This design was run with a modified .lib file in place of the original IHP SG13G2 PDK's. Gate delays, capacitances and power were changed (see the excerpt below), so these are not the results of the original IHP SG13G2. The PDK's .lef, .gds and wire RC files are unchanged.

File: src/rtl/fifo_write_arbiter_pkg.sv
// Shared types and helpers for the FIFO write-port arbiter and its round-robin picker.
package fifo_arb_pkg;

    typedef enum logic {
        ARB_IDLE = 1'b0,
        ARB_LOCK = 1'b1
    } arb_state_e;

    localparam int STALL_CNT_WIDTH = 32;

    // Smallest n with 2**n >= value; returns 0 for value <= 1.
    function automatic int clog2(input int value);
        int result;
        result = 0;
        for (int i = 0; i < 31; i++) begin
            if ((1 << i) < value) begin
                result = i + 1;
            end
        end
        return result;
    endfunction

endpackage

File: src/rtl/fifo_write_arbiter_if.sv
// Bundle of requester-side and FIFO-side signals around the write arbiter.
interface fifo_write_arbiter_if #(
    parameter int NUM_REQ    = 4,
    parameter int DATA_WIDTH = 64
);
    import fifo_arb_pkg::*;

    localparam int ID_WIDTH = (clog2(NUM_REQ) < 1) ? 1 : clog2(NUM_REQ);

    logic [NUM_REQ-1:0]            req_valid;
    logic [NUM_REQ-1:0]            req_last;
    logic [NUM_REQ*DATA_WIDTH-1:0] req_data;
    logic [NUM_REQ-1:0]            req_ready;
    logic                          fifo_write_req;
    logic [DATA_WIDTH-1:0]         fifo_write_data;
    logic                          fifo_write_ready;
    logic                          fifo_almost_full;
    logic [ID_WIDTH-1:0]           grant_id;
    logic                          busy;

    modport master (
        input  req_valid, req_last, req_data, fifo_write_ready, fifo_almost_full,
        output req_ready, fifo_write_req, fifo_write_data, grant_id, busy
    );

    modport slave (
        output req_valid, req_last, req_data, fifo_write_ready, fifo_almost_full,
        input  req_ready, fifo_write_req, fifo_write_data, grant_id, busy
    );

endinterface

File: src/rtl/fifo_write_arbiter_rr_pick.sv
// Combinational round-robin selector: first set bit of valid after rr_ptr, wrapping.
module rr_pick
    import fifo_arb_pkg::*;
#(
    parameter int N     = 4,
    parameter int IDX_W = 2
) (
    input  logic [N-1:0]     valid,
    input  logic [IDX_W-1:0] rr_ptr,
    output logic             found,
    output logic [IDX_W-1:0] index
);

    logic [2*N-1:0] doubled;
    logic [N-1:0]   rotated;
    int             start;

    // Doubling the vector turns the wrap-around search into a plain shift.
    always_comb begin
        start   = int'(rr_ptr) + 1;
        doubled = {valid, valid};
        rotated = N'(doubled >> start);
        found   = 1'b0;
        index   = '0;
        for (int k = N - 1; k >= 0; k--) begin
            if (rotated[k]) begin
                found = 1'b1;
                index = IDX_W'((start + k) % N);
            end
        end
    end

endmodule

File: src/rtl/fifo_write_arbiter.sv
// Round-robin, burst-locked sharing of one FIFO write port among NUM_REQ producers.
// Define FIFO_WRITE_ARB_STATS_EN to add the saturating stall_cycles counter output.
module fifo_write_arbiter
    import fifo_arb_pkg::*;
#(
    parameter int NUM_REQ    = 4,
    parameter int DATA_WIDTH = 64,
    parameter int BURST_LEN  = 8
) (
    input  logic                       clk,
    input  logic                       reset,
    fifo_write_arbiter_if.master       bus
`ifdef FIFO_WRITE_ARB_STATS_EN
    ,
    output logic [STALL_CNT_WIDTH-1:0] stall_cycles
`endif
);

    localparam int ID_WIDTH  = (clog2(NUM_REQ) < 1) ? 1 : clog2(NUM_REQ);
    localparam int CNT_WIDTH = clog2(BURST_LEN) + 1;
    localparam logic [CNT_WIDTH-1:0] LAST_BEAT = CNT_WIDTH'(BURST_LEN - 1);

    arb_state_e          state_q, state_d;
    logic [ID_WIDTH-1:0] grant_id_q, grant_id_d;
    logic [ID_WIDTH-1:0] rr_ptr_q, rr_ptr_d;
    logic [CNT_WIDTH-1:0] beat_cnt_q, beat_cnt_d;
    logic [ID_WIDTH-1:0] pick_index;
    logic                pick_found;
    logic                owner_valid;
    logic                owner_last;
    logic                beat;

    rr_pick #(
        .N     (NUM_REQ),
        .IDX_W (ID_WIDTH)
    ) u_rr_pick (
        .valid  (bus.req_valid),
        .rr_ptr (rr_ptr_q),
        .found  (pick_found),
        .index  (pick_index)
    );

    assign owner_valid = bus.req_valid[grant_id_q];
    assign owner_last  = bus.req_last[grant_id_q];
    assign beat        = (state_q == ARB_LOCK) && owner_valid && bus.fifo_write_ready;

    always_ff @(posedge clk) begin
        if (reset) begin
            state_q    <= ARB_IDLE;
            grant_id_q <= '0;
            rr_ptr_q   <= ID_WIDTH'(NUM_REQ - 1);
            beat_cnt_q <= '0;
        end else begin
            state_q    <= state_d;
            grant_id_q <= grant_id_d;
            rr_ptr_q   <= rr_ptr_d;
            beat_cnt_q <= beat_cnt_d;
        end
    end

    always_comb begin
        state_d    = state_q;
        grant_id_d = grant_id_q;
        rr_ptr_d   = rr_ptr_q;
        beat_cnt_d = beat_cnt_q;
        case (state_q)
            ARB_IDLE: begin
                if (pick_found && !bus.fifo_almost_full) begin
                    state_d    = ARB_LOCK;
                    grant_id_d = pick_index;
                    rr_ptr_d   = pick_index;
                    beat_cnt_d = '0;
                end
            end
            ARB_LOCK: begin
                // Release on end-of-packet or when the burst cap is reached.
                if (beat) begin
                    beat_cnt_d = beat_cnt_q + CNT_WIDTH'(1);
                    if (owner_last || (beat_cnt_q == LAST_BEAT)) begin
                        state_d = ARB_IDLE;
                    end
                end
            end
            default: state_d = ARB_IDLE;
        endcase
    end

    always_comb begin
        bus.busy            = (state_q == ARB_LOCK);
        bus.grant_id        = grant_id_q;
        bus.fifo_write_data = bus.req_data[int'(grant_id_q)*DATA_WIDTH +: DATA_WIDTH];
        bus.fifo_write_req  = beat;
        bus.req_ready       = '0;
        if (state_q == ARB_LOCK) begin
            bus.req_ready[grant_id_q] = bus.fifo_write_ready;
        end
    end

`ifdef FIFO_WRITE_ARB_STATS_EN
    logic [STALL_CNT_WIDTH-1:0] stall_cycles_q, stall_cycles_d;

    always_comb begin
        stall_cycles_d = stall_cycles_q;
        if ((state_q == ARB_LOCK) && owner_valid && !bus.fifo_write_ready &&
            (stall_cycles_q != '1)) begin
            stall_cycles_d = stall_cycles_q + STALL_CNT_WIDTH'(1);
        end
    end

    always_ff @(posedge clk) begin
        if (reset) begin
            stall_cycles_q <= '0;
        end else begin
            stall_cycles_q <= stall_cycles_d;
        end
    end

    assign stall_cycles = stall_cycles_q;
`endif

endmodule
File: src/flat_wrapper.sv
// flat-port wrapper written by rule: the top's interface ports become plain ports
module fifo_write_arbiter_flat import fifo_arb_pkg::*;
#(
    parameter int NUM_REQ    = 4,
    parameter int DATA_WIDTH = 64,
    parameter int BURST_LEN  = 8
)
  (clk, reset, bus_req_valid, bus_req_last, bus_req_data, bus_fifo_write_ready, bus_fifo_almost_full, bus_req_ready, bus_fifo_write_req, bus_fifo_write_data, bus_grant_id, bus_busy);
  fifo_write_arbiter_if #(.NUM_REQ(NUM_REQ), .DATA_WIDTH(DATA_WIDTH)) bus_i ();
  input  logic clk;
  input  logic reset;
  input wire logic [$bits(bus_i.req_valid)-1:0] bus_req_valid;
  input wire logic [$bits(bus_i.req_last)-1:0] bus_req_last;
  input wire logic [$bits(bus_i.req_data)-1:0] bus_req_data;
  input wire logic [$bits(bus_i.fifo_write_ready)-1:0] bus_fifo_write_ready;
  input wire logic [$bits(bus_i.fifo_almost_full)-1:0] bus_fifo_almost_full;
  output wire logic [$bits(bus_i.req_ready)-1:0] bus_req_ready;
  output wire logic [$bits(bus_i.fifo_write_req)-1:0] bus_fifo_write_req;
  output wire logic [$bits(bus_i.fifo_write_data)-1:0] bus_fifo_write_data;
  output wire logic [$bits(bus_i.grant_id)-1:0] bus_grant_id;
  output wire logic [$bits(bus_i.busy)-1:0] bus_busy;
  assign bus_i.req_valid = bus_req_valid;
  assign bus_i.req_last = bus_req_last;
  assign bus_i.req_data = bus_req_data;
  assign bus_i.fifo_write_ready = bus_fifo_write_ready;
  assign bus_i.fifo_almost_full = bus_fifo_almost_full;
  assign bus_req_ready = bus_i.req_ready;
  assign bus_fifo_write_req = bus_i.fifo_write_req;
  assign bus_fifo_write_data = bus_i.fifo_write_data;
  assign bus_grant_id = bus_i.grant_id;
  assign bus_busy = bus_i.busy;
  fifo_write_arbiter #(.NUM_REQ(NUM_REQ), .DATA_WIDTH(DATA_WIDTH), .BURST_LEN(BURST_LEN)) u_core (.clk(clk), .reset(reset), .bus(bus_i));
endmodule
File: config.mk
export PLATFORM = ihp-sg13g2
export DESIGN_NAME = fifo_write_arbiter_flat
export DESIGN_NICKNAME = d
export VERILOG_FILES = /design/src/rtl/fifo_write_arbiter_pkg.sv /design/src/rtl/fifo_write_arbiter_if.sv /design/src/rtl/fifo_write_arbiter_rr_pick.sv /design/src/rtl/fifo_write_arbiter.sv /design/src/flat_wrapper.sv
export SDC_FILE = /design/constraint.sdc
export NUM_CORES = 1
export LEC_CHECK = 0
export BUFFER_PORTS_ARGS = -buffer_cell sg13g2_buf_2
export CORE_AREA = 20 20 127 130
export CTS_CLUSTER_SIZE = 7
export DETAILED_ROUTE_END_ITERATION = 8
export DIE_AREA = 0 0 147 150
export LIB_FILES = /design/modified/sg13g2_stdcell_typ_1p20V_25C.lib
export PLACE_DENSITY = 0.89
export SYNTH_ARGS = -nofsm -noshare
export SYNTH_HDL_FRONTEND = slang
export SYNTH_HIERARCHICAL = 1
export SYNTH_SLANG_ARGS = --single-unit
File: constraint.sdc
create_clock -name clk -period 1.3 [get_ports clk]
set_input_delay 0.195 -clock clk [delete_from_list [all_inputs] [get_ports clk]]
set_output_delay 0.195 -clock clk [all_outputs]
set_load 0.02 [all_outputs]
File: ihp-sg13g2_excerpts/config.mk
# Some lines of ihp-sg13g2/config.mk
# The design's config.mk overrides what is set with ?=.
export DONT_USE_CELLS += \
sg13g2_lgcp_1 \
sg13g2_sighold \
sg13g2_slgcp_1 \
sg13g2_dfrbp_2
export IO_PLACER_V ?= Metal2
export IO_PLACER_H ?= Metal3
export CORE_MARGIN ?= 17.5
export PLACE_DENSITY ?= 0.65
export MIN_ROUTING_LAYER    ?= Metal2
export MAX_ROUTING_LAYER    ?= Metal5
File: ihp-sg13g2_excerpts/tech.lef
# Some lines of ihp-sg13g2/lef/sg13g2_tech.lef
LAYER Metal1
  TYPE ROUTING ;
  DIRECTION HORIZONTAL ;
  PITCH 0.42 ;
  WIDTH 0.16 ;
END Metal1
LAYER Metal2
  TYPE ROUTING ;
  DIRECTION VERTICAL ;
  PITCH 0.48 ;
  WIDTH 0.20 ;
END Metal2
LAYER Metal3
  TYPE ROUTING ;
  DIRECTION HORIZONTAL ;
  PITCH 0.42 ;
  WIDTH 0.20 ;
END Metal3
LAYER Metal4
  TYPE ROUTING ;
  DIRECTION VERTICAL ;
  PITCH 0.48 ;
  WIDTH 0.20 ;
END Metal4
LAYER Metal5
  TYPE ROUTING ;
  DIRECTION HORIZONTAL ;
  PITCH 0.42 ;
  WIDTH 0.20 ;
END Metal5
# Some lines of ihp-sg13g2/lef/sg13g2_stdcell.lef
SITE CoreSite
  CLASS CORE ;
  SIZE 0.48 BY 3.78 ;
END CoreSite
File: ihp-sg13g2_excerpts/setRC.tcl
# Some lines of ihp-sg13g2/setRC.tcl
# kohm/um and pF/um, for estimates until the routed wires are extracted.
set_layer_rc -layer Metal2 -resistance 2.53519E-03 -capacitance 1.69121E-04
set_layer_rc -layer Metal3 -resistance 1.54329E-03 -capacitance 1.82832E-04
set_layer_rc -layer Metal4 -resistance 6.31424E-04 -capacitance 1.66454E-04
set_layer_rc -layer Metal5 -resistance 6.84051E-04 -capacitance 8.57431E-05
set_wire_rc -signal -resistance 2.07259E-03 -capacitance 1.73072E-04
set_wire_rc -clock -resistance 2.48603E-03 -capacitance 1.44812E-04
File: ihp-sg13g2_excerpts/modified/cells.lib
/* modified .lib: these are not the original PDK's values */
/* Excerpt of the modified library that the flow read. It holds, for a selection of cell families,
   the type with the most instances after synthesis. Some cells of the worst setup path after layout
   are included. Delay tables are given for some arcs of that path, cut to the rows and columns near
   its slews and loads. Where several tables fit an arc's edges, the slowest sets its delay; tables
   that set no delay on this path are left out. The other tables are samples, cut to their first
   index points. Other cells, attributes and tables are omitted. */
/* /design/modified/sg13g2_stdcell_typ_1p20V_25C.lib (modified) */
library (sg13g2_stdcell_typ_1p20V_25C) {
  delay_model : table_lookup;
  capacitive_load_unit (1,pf);
  leakage_power_unit : "1pW";
  time_unit : "1ns";
  voltage_unit : "1V";
  nom_voltage : 1.2;
  power_lut_template (POWER_7x7ds1) {
    variable_1 : input_transition_time;
    variable_2 : total_output_net_capacitance;
  }
  lu_table_template (TIMING_DELAY_7x7ds1) {
    variable_1 : input_net_transition;
    variable_2 : total_output_net_capacitance;
  }
  power_lut_template (passive_POWER_7x1ds1) {
    variable_1 : input_transition_time;
  }
  cell (sg13g2_a21oi_1) {
    area : 9.072;
    cell_leakage_power : 159.123;
    pin (Y) {
      direction : "output";
      function : "!((A1*A2)+B1)";
      max_capacitance : 0.3;
      timing () {
        related_pin : "A1";
        timing_sense : negative_unate;
        timing_type : combinational;
        cell_rise (TIMING_DELAY_7x7ds1) {
          index_1 ("0.0186, 0.0966, 0.174");
          index_2 ("0.001, 0.0234, 0.039");
          values ( \
            "0.0469102, 0.178703, 0.268736", \
            "0.0726478, 0.211162, 0.301619", \
            "0.0867366, 0.238452, 0.33006" \
          );
        }
      }
    }
    pin (A1) {
      direction : "input";
      capacitance : 0.0036167;
    }
    pin (A2) {
      direction : "input";
      capacitance : 0.00365939;
    }
    pin (B1) {
      direction : "input";
      capacitance : 0.00345395;
    }
  }
  cell (sg13g2_buf_2) {
    area : 9.072;
    cell_leakage_power : 136.159;
    pin (X) {
      direction : "output";
      function : "A";
      max_capacitance : 0.6;
      timing () {
        related_pin : "A";
        timing_sense : positive_unate;
        timing_type : combinational;
        cell_fall (TIMING_DELAY_7x7ds1) {
          index_1 ("0.0186, 0.0966");
          index_2 ("0.001, 0.0468");
          values ( \
            "0.052501, 0.105408", \
            "0.0837027, 0.137728" \
          );
        }
      }
      internal_power () {
        related_pin : "A";
        rise_power (POWER_7x7ds1) {
          index_1 ("0.0186, 0.0966, 0.174");
          index_2 ("0.001, 0.0468");
          values ( \
            "0.0122391, 0.0134811", \
            "0.0119055, 0.0128323", \
            "0.0120006, 0.0125046" \
          );
        }
      }
    }
    pin (A) {
      direction : "input";
      capacitance : 0.00227876;
    }
  }
  cell (sg13g2_buf_4) {
    area : 14.5152;
    pin (X) {
      direction : "output";
      function : "A";
      max_capacitance : 1.2;
      timing () {
        related_pin : "A";
        timing_sense : positive_unate;
        timing_type : combinational;
        cell_rise (TIMING_DELAY_7x7ds1) {
          index_1 ("0.0186, 0.0966");
          index_2 ("0.001, 0.0936, 0.156");
          values ( \
            "0.0609419, 0.125966, 0.163825", \
            "0.0968033, 0.162844, 0.200506" \
          );
        }
      }
    }
    pin (A) {
      direction : "input";
      capacitance : 0.00322087;
    }
  }
  cell (sg13g2_dfrbpq_1) {
    area : 48.9888;
    cell_leakage_power : 423.728;
    pin (Q) {
      direction : "output";
      function : "IQ";
      max_capacitance : 0.3;
      timing () {
        related_pin : "CLK";
        timing_sense : non_unate;
        timing_type : rising_edge;
        cell_rise (TIMING_DELAY_7x7ds1) {
          index_1 ("0.0186, 0.0966");
          index_2 ("0.001, 0.0234");
          values ( \
            "0.209458, 0.296885", \
            "0.259803, 0.348001" \
          );
        }
      }
    }
    pin (CLK) {
      direction : "input";
      capacitance : 0.00276968;
      internal_power () {
        rise_power (passive_POWER_7x1ds1) {
          index_1 ("0.0186, 0.0966");
          values ( \
            "0.0111573, 0.0107671" \
          );
        }
      }
    }
    pin (D) {
      direction : "input";
      capacitance : 0.00141962;
    }
    pin (RESET_B) {
      direction : "input";
      capacitance : 0.00508666;
    }
    ff (IQ,IQN) {
      clear : "RESET_B'";
      clocked_on : "CLK";
      next_state : "D";
    }
  }
  cell (sg13g2_inv_1) {
    area : 5.4432;
    cell_leakage_power : 57.9629;
    pin (Y) {
      direction : "output";
      function : "!(A)";
      max_capacitance : 0.3;
      timing () {
        related_pin : "A";
        timing_sense : negative_unate;
        timing_type : combinational;
        cell_rise (TIMING_DELAY_7x7ds1) {
          index_1 ("0.0186, 0.0966, 0.174");
          index_2 ("0.001, 0.0234");
          values ( \
            "0.0240607, 0.0993294", \
            "0.0466051, 0.149033", \
            "0.0578674, 0.188405" \
          );
        }
      }
    }
    pin (A) {
      direction : "input";
      capacitance : 0.00309685;
    }
  }
  cell (sg13g2_mux4_1) {
    area : 38.1024;
    cell_leakage_power : 678.864;
    pin (X) {
      direction : "output";
      function : "(A0*(!S0*!S1))+(A1*(S0*!S1))+(A2*(!S0*S1))+(A3*(S0*S1))";
      max_capacitance : 0.3;
      timing () {
        related_pin : "S0";
        timing_sense : negative_unate;
        timing_type : combinational;
        when : "(A2 * !A3 * S1)";
        cell_fall (TIMING_DELAY_7x7ds1) {
          index_1 ("0.0186, 0.0966");
          index_2 ("0.001, 0.0234, 0.039");
          values ( \
            "0.276666, 0.391606, 0.448727", \
            "0.332888, 0.447628, 0.504902" \
          );
        }
      }
      internal_power () {
        related_pin : "S1";
        rise_power (POWER_7x7ds1) {
          index_1 ("0.0186, 0.0966");
          index_2 ("0.001, 0.0234, 0.039");
          values ( \
            "0.00922122, 0.00959223, 0.0096489", \
            "0.00958504, 0.0100344, 0.0100639" \
          );
        }
      }
    }
    pin (A0) {
      direction : "input";
      capacitance : 0.00333888;
    }
    pin (A1) {
      direction : "input";
      capacitance : 0.00331169;
    }
    pin (A2) {
      direction : "input";
      capacitance : 0.00333726;
    }
    pin (A3) {
      direction : "input";
      capacitance : 0.00341137;
    }
    pin (S0) {
      direction : "input";
      capacitance : 0.00989854;
    }
    pin (S1) {
      direction : "input";
      capacitance : 0.00602166;
    }
  }
  cell (sg13g2_nand2_1) {
    area : 7.2576;
    cell_leakage_power : 91.8075;
    pin (Y) {
      direction : "output";
      function : "!(A*B)";
      max_capacitance : 0.3;
      timing () {
        related_pin : "A";
        timing_sense : negative_unate;
        timing_type : combinational;
        cell_rise (TIMING_DELAY_7x7ds1) {
          index_1 ("0.0186, 0.0966");
          index_2 ("0.001, 0.0234, 0.039");
          values ( \
            "0.0236267, 0.0903347, 0.1353", \
            "0.0454538, 0.134694, 0.181263" \
          );
        }
      }
    }
    pin (A) {
      direction : "input";
      capacitance : 0.00305909;
    }
    pin (B) {
      direction : "input";
      capacitance : 0.00315681;
    }
  }
  cell (sg13g2_nor2_1) {
    area : 7.2576;
    cell_leakage_power : 130.19;
    pin (Y) {
      direction : "output";
      function : "!(A+B)";
      max_capacitance : 0.3;
      timing () {
        related_pin : "A";
        timing_sense : negative_unate;
        timing_type : combinational;
        cell_rise (TIMING_DELAY_7x7ds1) {
          index_1 ("0.0186, 0.0966");
          index_2 ("0.001, 0.0234, 0.039");
          values ( \
            "0.0482401, 0.198855, 0.3021", \
            "0.0754522, 0.234646, 0.338239" \
          );
        }
      }
    }
    pin (A) {
      direction : "input";
      capacitance : 0.00383126;
    }
    pin (B) {
      direction : "input";
      capacitance : 0.00367802;
    }
  }
  cell (sg13g2_o21ai_1) {
    area : 9.072;
    cell_leakage_power : 151.968;
    pin (Y) {
      direction : "output";
      function : "!((A1+A2)*B1)";
      max_capacitance : 0.3;
      timing () {
        related_pin : "A1";
        timing_sense : negative_unate;
        timing_type : combinational;
        cell_rise (TIMING_DELAY_7x7ds1) {
          index_1 ("0.0186, 0.0966");
          index_2 ("0.001, 0.0234");
          values ( \
            "0.0828835, 0.277297", \
            "0.118232, 0.31748" \
          );
        }
      }
    }
    pin (A1) {
      direction : "input";
      capacitance : 0.00296696;
    }
    pin (A2) {
      direction : "input";
      capacitance : 0.00293973;
    }
    pin (B1) {
      direction : "input";
      capacitance : 0.00282447;
    }
  }
  cell (sg13g2_or4_1) {
    area : 14.5152;
    cell_leakage_power : 167.547;
    pin (X) {
      direction : "output";
      function : "(A+B+C+D)";
      max_capacitance : 0.3;
      timing () {
        related_pin : "A";
        timing_sense : positive_unate;
        timing_type : combinational;
        cell_rise (TIMING_DELAY_7x7ds1) {
          index_1 ("0.0186, 0.0966, 0.174");
          index_2 ("0.001, 0.0234, 0.039");
          values ( \
            "0.0574175, 0.116612, 0.15417", \
            "0.0940355, 0.1531, 0.19067", \
            "0.119339, 0.179454, 0.216887" \
          );
        }
      }
    }
    pin (A) {
      direction : "input";
      capacitance : 0.00320893;
    }
    pin (B) {
      direction : "input";
      capacitance : 0.00309647;
    }
    pin (C) {
      direction : "input";
      capacitance : 0.00305584;
    }
    pin (D) {
      direction : "input";
      capacitance : 0.00295404;
    }
  }
  cell (sg13g2_tiehi) {
    area : 7.2576;
    cell_leakage_power : 87.0991;
    pin (L_HI) {
      direction : "output";
      function : "1";
    }
  }
}
Results with the modified .lib:
## After elaboration in Yosys (flattened, before gate mapping)

Cells that the tools add are included.

| operators by class | value |
|---|---|
| bitwise gates (word level) | 2 |
| shift-type cells | 2 |
| equal/unequal tests | 3 |
| reduce and logical (&&, ||, !) cells | 8 |
| magnitude comparators | 2 |
| add/sub/neg operators | 5 |
| multiplexer cells | 22 |

Operators by type and width:

| kind | number |
|---|---|
| 256-bit by 9-bit variable part select with 64-bit output | 1 |
| 4-bit two-way mux | 3 |
| 1-bit two-way mux | 10 |
| 2-bit two-way mux | 4 |
| 4-bit one-hot mux with 2 select lines | 1 |
| 8-bit by 3-bit right shift with 4-bit output | 1 |
| 2-bit adder, second input constant | 2 |
| 4-bit by 1-bit adder with 4-bit output, second input constant | 1 |
| 4-bit bitwise AND | 1 |
| 1-bit binary-select mux with 2-bit select | 2 |
| 4-bit by 3-bit equality test with 1-bit output, second input constant | 1 |
| 1-bit logical AND | 4 |
| 2-bit AND reduction | 2 |
| 2-bit by 1-bit adder with 3-bit output, second input constant | 1 |
| 2-bit by 3-bit < comparator with 1-bit output, second input constant | 1 |
| 2-bit by 1-bit adder with 2-bit output, second input constant | 1 |
| 1-bit demux with 2-bit select | 1 |
| 2-bit by 1-bit greater-or-equal comparator with 1-bit output, second input constant | 1 |
| 2-bit by 1-bit != test with 1-bit output, second input constant | 1 |
| 2-bit != test, second input constant | 1 |
| 1-bit one-hot mux with 2 select lines | 1 |
| 1-bit zero test | 1 |
| 1-bit logical OR | 1 |
| 1-bit inverter | 1 |

| storage, ports and cells | value |
|---|---|
| register bits after elaboration | 9 |
| input port bits | 268 |
| output and inout port bits | 72 |
| word-level logic and storage cells | 48 |

## Logic depth before layout (Yosys ltp)

| logic depth | value |
|---|---|
| word-level depth | 9 |
| depth in mapped cells | 5 |
| mapped depth without buffers | 5 |

## Modules after synthesis

The synthesis kept the hierarchy.

Modules (own cells, without submodules):

| module | instances | cells an instance | area an instance (um^2) | seq. area each (um^2) |
|---|---|---|---|---|
| fifo_write_arbiter | 1 | 148 | 3645.1 | 440.9 |
| rr_pick | 1 | 15 | 141.5 | 0.0 |

## Worst setup path before layout

OpenSTA, ideal clock, no wires.

| path | value |
|---|---|
| path kind | reg2out |
| from | reg u_core.grant_id_q[1] (netlist: u_core/bus.grant_id[1]) |
| to | out bus_fifo_write_data[10] |
| arrival time | 1.089 ns |
| stages on the path, launching flop included | 4 |
| slack | 0.016 ns |
| required time | 1.105 ns |
| path buffers | 2 |
| cells stage by stage | dfrbpq_1 buf_8 buf_2 mux4_1 |

| on the way | value |
|---|---|
| word-level cells in the longest chain between the ends | 1 |

Ends and longest elaborated chain:

| what | line | text |
|---|---|---|
| start: declaration | fifo_write_arbiter.sv:24 | `logic [ID_WIDTH-1:0] grant_id_q, grant_id_d;` |
| start signal: assignment | fifo_write_arbiter.sv:55 | `grant_id_q <= grant_id_d;` |
| 256-bit by 9-bit variable part select with 64-bit output | fifo_write_arbiter.sv:91 | `bus.fifo_write_data = bus.req_data[int'(grant_id_q)*DATA_WIDTH +: DATA_WIDTH];` |
| end: declaration | flat_wrapper.sv:19 | `output wire logic [$bits(bus_i.fifo_write_data)-1:0] bus_fifo_write_data;` |

Every way passes these cells.

## Worst setup path after layout

| path | value |
|---|---|
| from | reg u_core.grant_id_q[1] (netlist: u_core/bus.grant_id[1]) |
| to | out bus_fifo_write_data[46] |

The elaborated chain is that of the path after synthesis.

## The excerpt's cells in the synthesized netlist

Cells by type:

| cell type | number | total area (um^2) |
|---|---|---|
| mux4_1 | 65 | 2476.7 |
| buf_2 | 12 | 108.9 |
| a21oi_1 | 10 | 90.7 |
| nand2_1 | 10 | 72.6 |
| dfrbpq_1 | 9 | 440.9 |
| nor2_1 | 7 | 50.8 |
| o21ai_1 | 6 | 54.4 |
| inv_1 | 6 | 32.7 |
| buf_4 | 1 | 14.5 |
| or4_1 | 1 | 14.5 |
| tiehi | 1 | 7.3 |
| other types (13) | 35 | 422.7 |
| total | 163 | 3786.6 |

## Worst setup path after layout, arc by arc

With extracted wires. A load is pins plus wire; the timer also models wire resistance, so a delay can differ from the table's value at that load.

| launch | value |
|---|---|
| path kind | reg2out |
| clock arrival at the launching flip-flop | 0.1374 ns |

Arcs:

| cell type | arc | edge in and out | wire delay to the input (ns) | input slew (ns) | load capacitance (pF) | cell delay (ns) |
|---|---|---|---|---|---|---|
| dfrbpq_1 | CLK->Q | rise->rise | 0.0000 | 0.0309 | 0.0076 | 0.2432 |
| buf_4 | A->X | rise->rise | 0.0001 | 0.0549 | 0.0379 | 0.1034 |
| buf_4 | A->X | rise->rise | 0.0004 | 0.0460 | 0.0320 | 0.0951 |
| buf_4 | A->X | rise->rise | 0.0007 | 0.0411 | 0.0428 | 0.1006 |
| mux4_1 | S0->X | rise->fall | 0.0005 | 0.0498 | 0.0056 | 0.3225 |
| buf_2 | A->X | fall->fall | 0.0001 | 0.0638 | 0.0304 | 0.1045 |

| end of the path | value |
|---|---|
| arrival time | 1.1092 ns |
| required time | 1.1050 ns |
| slack | -0.0042 ns |

Results with the modified .lib:
==> flow_summary.toml <==
[critical_path]
cp.required_ps = 1110
arrival_ps = 1110
cp-end-kind = "output port"
rrSetupSlack_ps = 120
crit_fanout = 7
reg2reg_from = "u_core/bus.grant_id[1]"
r2r_cells = 6
worst_r2r_endpoint = "u_core/beat_cnt_q[2]"
start_kind = "flop"
path_class = "flop to output port"

[global_route]
antenna_found_initial = 0
grt-ovfl-total = 0
grt_pass1_wl_um = 29800
grt_pass1_vias = 3045
grt_max_degree = 9
grt_usage_pct = 13.0

[sta]
slew_violations = 0
period_share_pct = 100
hold_violations = 0
drv_fanout = 0
fin_skew_ps = 1.38
max_freq_mhz = 767
whs_ps = 185
rsz0062_at_grt = "true"
tightest_slew_ps = 173
tns_ps = -4.15
timing.slew.headroom_pct = 93.1
finalCriticalPeriod_ps = 1300
worst_slack_ps = -4.15
setup_viol = 1

[route]
post_drt_via_cell_ratio = 5.84
routed_wl_um = 22600
firstDrtPassIters = 4
vias = 3160
wl_metal3_um = 9860
wire_per_inst_um = 41.8
drtIter0Drc = 207
metal2Wirelength_um = 11600
drtAntennaViolNets = 0
drc = 0
wl_metal4_um = 1170

[cts]
clkLatencyLatePin_ps = 140
cts_buffers = 3
cts_hold_buf = 0
path_clk_slew_ps = 30
clock_sinks = 9
cts-root-buf = "buf_4"
htreeDepth = 1
cts.path.max_buffers = 2
cts_tree = "done"

[logic_synthesis]
yosysMostFrequentCell = "mux4_1"
ys_seq_area_share_pct = 11.6
avgSynthCellArea_sq_um = 23.2
yosysWarnings = 5
ys_seq_elements = 9
synth_top_flop_cell = "dfrbpq_1"
synth_commonest_cells = "mux4_1 (65), buf_2 (12), a21oi_1 (10), nand2_1 (10), dfrbpq_1 (9)"
syn_inst = 163
synth_top_area_share_pct = 65.4
netlist_area_sq_um = 3790
yosysTopAreaCell = "mux4_1"
synth_cell_type_count = 24
synth_area_leaders = "mux4_1 (65%), dfrbpq_1 (12%), buf_2 (2.9%), a21oi_1 (2.4%), nand2_1 (1.9%)"

[cells_and_area]
layout-drive-gt1-share_pct = 68.9
final_nets = 810
fin_util_pct = 64.1
area_growth_pct = 91.0
antenna_cells = 0
fill_cells = 607
final_area_sq_um = 7230
final_cells = 541

[die]
num_rows = 28
initial_utilization_pct = 33.6
core_sq_um = 11300
die_width_um = 147
die_h_um = 150
nWellTaps = 0
dieArea_sq_um = 22100
ios = 340

[placed_design]
dp_hpwl_um = 21300
place.gp.congestion = 0.731
io_buffers = 339
placed_cells = 535
place_area_sq_um = 7060

[flow_run]
cap_violations = 0

[hold_path]
min_to = "u_core/bus.busy"
hold_path_depth = 2
hp-class = "input port to flop"
hold_path_startpoint = "reset"

[power]
total_leakage_power_nw = 403
ir_drop_v = 0.00521
power.density_nw_per_um2 = 263

[run_status]
status = "finished with violations"
violations = "setup timing"
## metal layers
metal,GRT usage [%],vias to the layer above,part of all wire (%)
Metal5,0,-,0
Metal4,1.18,0,5.2
Metal3,19.3,137,44
Metal2,33.8,1492,51
Metal1,-,1531,-
## what timing repair did
action                     4_1_cts  5_1_grt
resized for setup               22        3
cloned                           0        0
setup endpoints to repair       64       49
setup buffers                    2        0
## metrics by stage
step                      total power [mW]  setup slack [ps]
after floorplan                       1.08              15.8
after global placement                1.67              52.4
after detailed placement              1.70             -6.30
after CTS                             1.90             -23.7
after global routing                  1.96             -52.2
final                                 1.90             -4.15
## how the worst max path moves through the flow
stage               cells past startpoint  slack (ps)              startpoint                      end
finish                                  5          -4  u_core/bus.grant_id[1]  bus_fifo_write_data[46]
global route                            4         -50  u_core/bus.grant_id[1]  bus_fifo_write_data[16]
CTS                                     5         -20  u_core/bus.grant_id[1]  bus_fifo_write_data[46]
detailed placement                      4          -6  u_core/bus.grant_id[0]  bus_fifo_write_data[33]
global placement                        5          50  u_core/bus.grant_id[0]  bus_fifo_write_data[46]
floorplan                               3          20  u_core/bus.grant_id[1]  bus_fifo_write_data[10]
## sequential cells by signal, indices dropped and copies added, names as in the netlist
signal               flops
u_core/rr_ptr_q          2
u_core/bus.busy          1
u_core/bus.grant_id      2
u_core/beat_cnt_q        4
## layout make-up
cell class	instances	area (sq um)	share of cell area (%)
Clock inverter	1	5.44	0.0752
Clock buffer	3	43.5	0.602
Multi-Input combinational cell	130	3110	43.0
Inverter	6	32.7	0.451
Sequential cell	9	443	6.12
Timing Repair Buffer	383	3540	48.9
Tie cell	9	65.3	0.903
## cell usage in the layout (no fill, tap or decap)
cell | netlist | layout
buf_2 | 12 | 348
mux4_1 | 65 | 65
buf_1 | 1 | 19
buf_4 | 1 | 18
a21oi_1 | 10 | 10
nand2_1 | 10 | 9
tiehi | 1 | 9
nand3_1 | 8 | 8
dfrbpq_1 | 9 | 8
inv_1 | 6 | 7
nor2_1 | 7 | 7
o21ai_1 | 6 | 6
nand4_1 | 4 | 4
mux2_1 | 3 | 3
nand2b_1 | 3 | 3
nor2b_1 | 3 | 3
nor3_1 | 3 | 3
nand2b_2 | 2 | 2
nor2b_2 | 2 | 2
nand3b_1 | 1 | 1
nand2_2 | 0 | 1
a221oi_1 | 1 | 1
dfrbpq_2 | 0 | 1
buf_8 | 3 | 1
a22oi_1 | 1 | 1
or4_1 | 1 | 1
## kinds of logic after synthesis
| kind of cell | Yosys count | synth area share (%) |
|---|---|---|
| compound gates | 18 | 4.50 |
| other cells | 1 | 0.192 |
| buf+inv | 23 | 6.18 |
| simple gates | 44 | 10.6 |
| mux | 68 | 66.8 |
| flops | 9 | 11.6 |
## worst max-delay path, stage by stage, from the launching register on
cell and delay (ps):
dfrbpq_1 240, buf_4 100, buf_4 100, buf_4 100, mux4_1 320, buf_2 100
## power by group
part / switching, mW / internal, mW / total [mW]
clock: 0.0590 / 0.110 / 0.169
sequential: 0.0102 / 0.391 / 0.401
combinational: 0.505 / 0.825 / 1.33
total: 0.574 / 1.32 / 1.90
Power figures use the tool's default switching activity.
